`config.mk`:
```
export PLATFORM = asap7
export DESIGN_NAME = ip_hash_table
export DESIGN_NICKNAME = d
export VERILOG_FILES = /design/src/rtl/ip_hash_pkg.sv /design/src/rtl/ip_hash_fn.sv /design/src/rtl/ip_hash_table.sv
export SDC_FILE = /design/constraint.sdc
export NUM_CORES = 2
export LEC_CHECK = 0
export BUFFER_PORTS_ARGS = -buffer_cell BUFx2_ASAP7_75t_R
export CORE_AREA = 1.5 1.5 57.3 57.5
export CORNER = TC
export CTS_BUF_LIST = BUFx4_ASAP7_75t_R BUFx8_ASAP7_75t_R
export DETAILED_ROUTE_END_ITERATION = 8
export DIE_AREA = 0 0 58.8 59
export PLACE_DENSITY = 0.73
export SYNTH_ARGS = -nofsm -noshare
export SYNTH_HDL_FRONTEND = slang
export SYNTH_HIERARCHICAL = 1
export SYNTH_MINIMUM_KEEP_SIZE = 0
export SYNTH_SLANG_ARGS = --single-unit
export TNS_END_PERCENT = 5
```
`constraint.sdc`:
```
# times in ps, capacitances in fF
create_clock -name clk -period 815 [get_ports clk]
set_input_delay 0 -clock clk [delete_from_list [all_inputs] [get_ports clk]]
set_output_delay 0 -clock clk [all_outputs]
set_load 1 [all_outputs]
```
`src/rtl/ip_hash_pkg.sv`:
```
// Shared types and helpers for the IPv4 source-address hash table.
// The XOR-fold accepts addresses up to FOLD_MAX_W bits wide.
package ip_hash_pkg;

  typedef enum logic {
    IDLE  = 1'b0,
    PROBE = 1'b1
  } state_t;

  typedef enum logic {
    OP_INSERT = 1'b0,
    OP_LOOKUP = 1'b1
  } op_t;

  localparam int FOLD_MAX_W = 128;

  function automatic int idx_width(input int depth);
    return $clog2(depth);
  endfunction

  // Bits above the real address width are zero, so they drop out of the fold.
  function automatic logic [31:0] xor_fold(input logic [FOLD_MAX_W-1:0] addr,
                                           input int idx_w);
    logic [FOLD_MAX_W-1:0] rest;
    logic [31:0]           mask;
    logic [31:0]           res;
    rest = addr;
    res  = '0;
    mask = (32'd1 << idx_w) - 32'd1;
    for (int c = 0; c < FOLD_MAX_W; c += idx_w) begin
      res  = res ^ (rest[31:0] & mask);
      rest = rest >> idx_w;
    end
    return res;
  endfunction

endpackage

```
`src/rtl/ip_hash_fn.sv`:
```
// Combinational XOR-fold of an address into a table index.
module ip_hash_fn
  import ip_hash_pkg::*;
#(
  parameter int IP_ADDR_W = 32,
  parameter int IDX_W     = 6
) (
  input  logic [IP_ADDR_W-1:0] ip_addr,
  output logic [IDX_W-1:0]     hash
);

  assign hash = IDX_W'(xor_fold(FOLD_MAX_W'(ip_addr), IDX_W));

endmodule

```
`src/rtl/ip_hash_table.sv`:
```
// Open-addressed IPv4 address table with linear probing, one slot examined per clock.
// Supports insert, lookup and flush; results are registered and qualified by found_ip_valid.
module ip_hash_table
  import ip_hash_pkg::*;
#(
  parameter int IP_ADDR_W   = 32,
  parameter int TABLE_DEPTH = 64,
  parameter int MAX_PROBE   = 4
) (
  input  logic                         clk,
  input  logic                         rst_n,
  input  logic                         insert_val,
  input  logic                         look_up_val,
  input  logic [IP_ADDR_W-1:0]         ip_addr,
  input  logic                         flush,
  output logic                         ready,
  output logic                         found_ip,
  output logic                         found_ip_valid,
  output logic                         insert_ok,
  output logic                         insert_fail,
  output logic [$clog2(TABLE_DEPTH):0] entry_count
);

  localparam int IDX_W = idx_width(TABLE_DEPTH);
  localparam int CNT_W = IDX_W + 1;
  localparam int P_W   = (MAX_PROBE > 1) ? $clog2(MAX_PROBE) : 1;

  state_t                 state;
  state_t                 state_nxt;
  op_t                    op;
  logic [P_W-1:0]         probe_idx;
  logic [IP_ADDR_W-1:0]   ip_reg;
  logic [IDX_W-1:0]       hash;
  logic [IDX_W-1:0]       slot;
  logic [TABLE_DEPTH-1:0] valid_bits;
  logic [IP_ADDR_W-1:0]   tags [TABLE_DEPTH];

  logic accept;
  logic flush_en;
  logic slot_valid;
  logic slot_hit;
  logic last_probe;
  logic done;
  logic write_en;
  logic nxt_found;
  logic nxt_valid;
  logic nxt_ok;
  logic nxt_fail;

  ip_hash_fn #(
    .IP_ADDR_W(IP_ADDR_W),
    .IDX_W    (IDX_W)
  ) u_hash (
    .ip_addr(ip_reg),
    .hash   (hash)
  );

  assign ready    = (state == IDLE);
  assign flush_en = ready && flush;
  assign accept   = ready && !flush && (insert_val || look_up_val);
  assign slot     = hash + IDX_W'(probe_idx);

  always_ff @(posedge clk or negedge rst_n) begin
    if (!rst_n) begin
      state <= IDLE;
    end else begin
      state <= state_nxt;
    end
  end

  always_comb begin
    state_nxt = state;
    case (state)
      IDLE:    if (accept) state_nxt = PROBE;
      PROBE:   if (done) state_nxt = IDLE;
      default: state_nxt = IDLE;
    endcase
  end

  // Slot evaluation: a hit wins over everything, an empty slot ends the chain,
  // and only a full window of occupied mismatching slots ends in failure.
  always_comb begin
    slot_valid = valid_bits[slot];
    slot_hit   = slot_valid && (tags[slot] == ip_reg);
    last_probe = (probe_idx == P_W'(MAX_PROBE - 1));
    done       = 1'b0;
    write_en   = 1'b0;
    nxt_found  = 1'b0;
    nxt_valid  = 1'b0;
    nxt_ok     = 1'b0;
    nxt_fail   = 1'b0;
    if (state == PROBE) begin
      if (slot_hit) begin
        done      = 1'b1;
        nxt_valid = 1'b1;
        nxt_found = 1'b1;
      end else if (!slot_valid) begin
        done      = 1'b1;
        nxt_valid = 1'b1;
        if (op == OP_INSERT) begin
          write_en = 1'b1;
          nxt_ok   = 1'b1;
        end
      end else if (last_probe) begin
        done      = 1'b1;
        nxt_valid = 1'b1;
        nxt_fail  = (op == OP_INSERT);
      end
    end
  end

  always_ff @(posedge clk or negedge rst_n) begin
    if (!rst_n) begin
      found_ip       <= 1'b0;
      found_ip_valid <= 1'b0;
      insert_ok      <= 1'b0;
      insert_fail    <= 1'b0;
    end else begin
      found_ip       <= nxt_found;
      found_ip_valid <= nxt_valid;
      insert_ok      <= nxt_ok;
      insert_fail    <= nxt_fail;
    end
  end

  always_ff @(posedge clk or negedge rst_n) begin
    if (!rst_n) begin
      op        <= OP_INSERT;
      probe_idx <= '0;
      ip_reg    <= '0;
    end else if (accept) begin
      op        <= insert_val ? OP_INSERT : OP_LOOKUP;
      probe_idx <= '0;
      ip_reg    <= ip_addr;
    end else if (state == PROBE && !done) begin
      probe_idx <= probe_idx + P_W'(1);
    end
  end

  // Occupancy and count; a write only ever lands on an empty slot,
  // so the count cannot pass TABLE_DEPTH.
  always_ff @(posedge clk or negedge rst_n) begin
    if (!rst_n) begin
      valid_bits  <= '0;
      entry_count <= '0;
    end else if (flush_en) begin
      valid_bits  <= '0;
      entry_count <= '0;
    end else if (write_en) begin
      valid_bits[slot] <= 1'b1;
      entry_count      <= entry_count + CNT_W'(1);
    end
  end

  always_ff @(posedge clk) begin
    if (write_en) begin
      tags[slot] <= ip_reg;
    end
  end

endmodule

```
==> results_dict.tcl <==
set metrics [dict create \
    drive_gt1_share_pct 44.7 \
    viasPerCell 9.47 \
    grt_use_total_pct 14.4 \
    end_kind "register" \
    grt_pass1_vias 88500 \
    yosysTopAreaCellShare_pct 42.8 \
    cap_violations 0 \
    relSlewSlack_pct -1.55 \
    fmax_ghz 1.16 \
    io_pins 49 \
    critPathKind "reg -> reg" \
    final_core_util_pct 48.8 \
    setup_tns_ps -237 \
    die-area_um2 3470 \
    synth_area_leaders "DFFHQNx1, OA21x2, NAND2x1, BUFx2, OA22x2" \
    clk_path_buf_depth 4 \
    m2Wirelength_mm 13.8 \
    hold_viol 0 \
    tightestPinTransition_ps 325 \
    async_flop_share_pct 5.14 \
    largest_register_ff_count 2048 \
    clk_pin_slew_ps 16 \
    drc 0 \
    hp-class "in -> reg" \
    cts.htree.levels 5 \
    yosysWarnings 33 \
    synth_top_cell_by_area "DFFHQNx1" \
    setup_ws_ps -47.6 \
    start_util_pct 45.0 \
    required_ps 925 \
    final_nets 10300 \
    grt_overflow_total 0 \
    yosysSeqAreaShare_pct 45.8 \
    grt_max_degree 112 \
    drt-wirelength-per-cell_um 3.94 \
    port_buffers 48 \
    multi_input_area_um2 667 \
    min_period_ps 863 \
    clk_latency_ps 133 \
    wl_mm 43.6 \
    drtAntennaViolNets 0 \
    status "finished, violations left" \
    fill_cells 13800 \
    m4_wirelength_mm 8.03 \
    synthFlopType "DFFHQNx1" \
    clock_sink_count 2159 \
    final-seq-area_um2 639 \
    setup_violations 9 \
    ys_ff_latch 2159 \
    synthCells 9893 \
    synth_common_cells "OA21x2, DFFHQNx1, NAND2x1" \
    diodes 0 \
    grt_pass1_wl_mm 60.3 \
    dp_cells 10300 \
    violations "slew limit, setup timing" \
    clock_skew_ps 11.5 \
    worstSetupStartpointType "register" \
    dp_hpwl_mm 28.4 \
    fin_crit_sh_pct 106 \
    drv_slew 12 \
    synth_most_common_cell "OA21x2" \
    synthesis.area_um2 1400 \
    die_h_um 59 \
    instances_no_fill 11100 \
    vias 105000 \
    r2r_cells 19 \
    fin_area_um2 1510 \
    drt_pass1_iterations 5 \
    core_region_area_um2 3100 \
    gp_congestion 0.627 \
    die_w_um 58.8 \
    fp-row-count 206 \
    wl_m3_mm 20.1 \
    rsz0062_at_grt "yes" \
    drt_iter0_markers 2386 \
    arrival_ps 973 \
    cp_max_fo 111 \
    cts-root-buf "BUFx8" \
    synth_area_per_cell_um2 0.141 \
    area_growth_pct 8.47 \
    cts_inserted_buffers 267 \
    dpl_cell_area_um2 1420 \
    hold_depth 9 \
    cts_tree "built" \
    synth_cell_types 52 \
]
## path summary, 6_finish.rpt
kind	start	endpoint	slack, ps
setup / recovery	ip_reg[6]	probe_idx[0]	-48
hold / removal	ip_addr[19]	ip_reg[19]	21
setup reg to reg	ip_reg[6]	probe_idx[0]	-48
hold reg to reg	tags[6][29]	tags[6][29]	58
max in group asynchronous	rst_n	ip_reg[22]	651
min in group asynchronous	rst_n	valid_bits[40]	21
## worst max-delay path: stages (launching register included)
cell and delay, ps:
DFFASRHQNx1 65, INVx2 16, XNOR2x2 38, XNOR2x1 23, XNOR2x1 26, BUFx3 23, XOR2x2 38, BUFx24 39
BUFx3 80, OR4x1 44, AND4x1 24, AND4x1 20, OA33x2 47, OA221x2 33, XNOR2x2 35, AND4x1 35
AND5x2 50, AND5x2 49, OA21x2 27, AO21x2 16
## layout make-up
type	instances	area share, %
Tie cell	111	0.321
Clock buffer	417	4.41
Clock inverter	39	0.194
Inverter	261	0.788
Tap cell	620	1.19
Multi-Input combinational cell	6433	44.0
Timing Repair Buffer	1019	6.82
Sequential cell	2159	42.2
## metrics by stage
step | setup WS, ps | hold WS, ps
after floorplan | 41.5 | -21.2
after global placement | -1.49 | 15.3
final | -47.6 | 20.5
after CTS | 1.30 | 0.560
after global routing | -39.1 | 12.5
after detailed placement | -1.78 | 16.4
## metal layers
| layer | global-route usage (%) | up-vias | part of all wire (%) |
|---|---|---|---|
| M2 | 32.7 | 58100 | 32 |
| M3 | 28.1 | 10400 | 46 |
| M5 | 3.28 | 50 | 3.5 |
| M1 | - | 35100 | - |
| M6 | 0.111 | 0 | 0.21 |
| M7 | 0 | - | 0 |
| M4 | 6.25 | 1136 | 18 |
## cell usage in the layout, fill, tap and decap left out, types with 36 or more instances in the layout
cell,count
AND4x1,250
DFFASRHQNx1,111
OA211x2,143
OA222x2,140
OAI22x1,66
BUFx3,430
BUFx4,89
OA21x2,2155
OR3x1,145
TIEHIx1,111
BUFx6f,216
AND5x1,39
NOR2x1,68
OR2x2,116
NAND2x1,1911
INVx2,47
INVx1,228
XNOR2x2,38
AO21x1,314
OR4x1,240
NAND2x2,36
AOI21x1,80
DFFHQNx1,2048
OA22x2,360
AND3x1,47
BUFx2,323
BUFx8,334
AND2x2,75
## kinds of logic (layout without fill, tap and decap cells)
kind of cell,Yosys count,after routing,share of synthesized area [%]
adder cells (fa/ha/maj),1,1,0.0146
buffers and inverters,1300,1736,6.50
other,1,111,0.00313
flip-flops,2159,2159,45.8
AND/OR/NAND/NOR,2959,2959,19.3
XOR/XNOR,55,55,0.646
AO/OA/AOI/OAI,3418,3418,27.7
## timing repair
item / CTS / global route
endpoints found under the setup margin: 4 / 1113
cloned: 0 / 5
hold buffers: 276 / 0
setup buffers: 8 / 23
pin swaps: 6 / 16
resized for setup: 18 / 49
hold endpoints to repair: 183 / 0
Power is left out: the tool's default activity adds up to more than one toggle a clock period on the data nets, which glitch-free logic cannot reach.
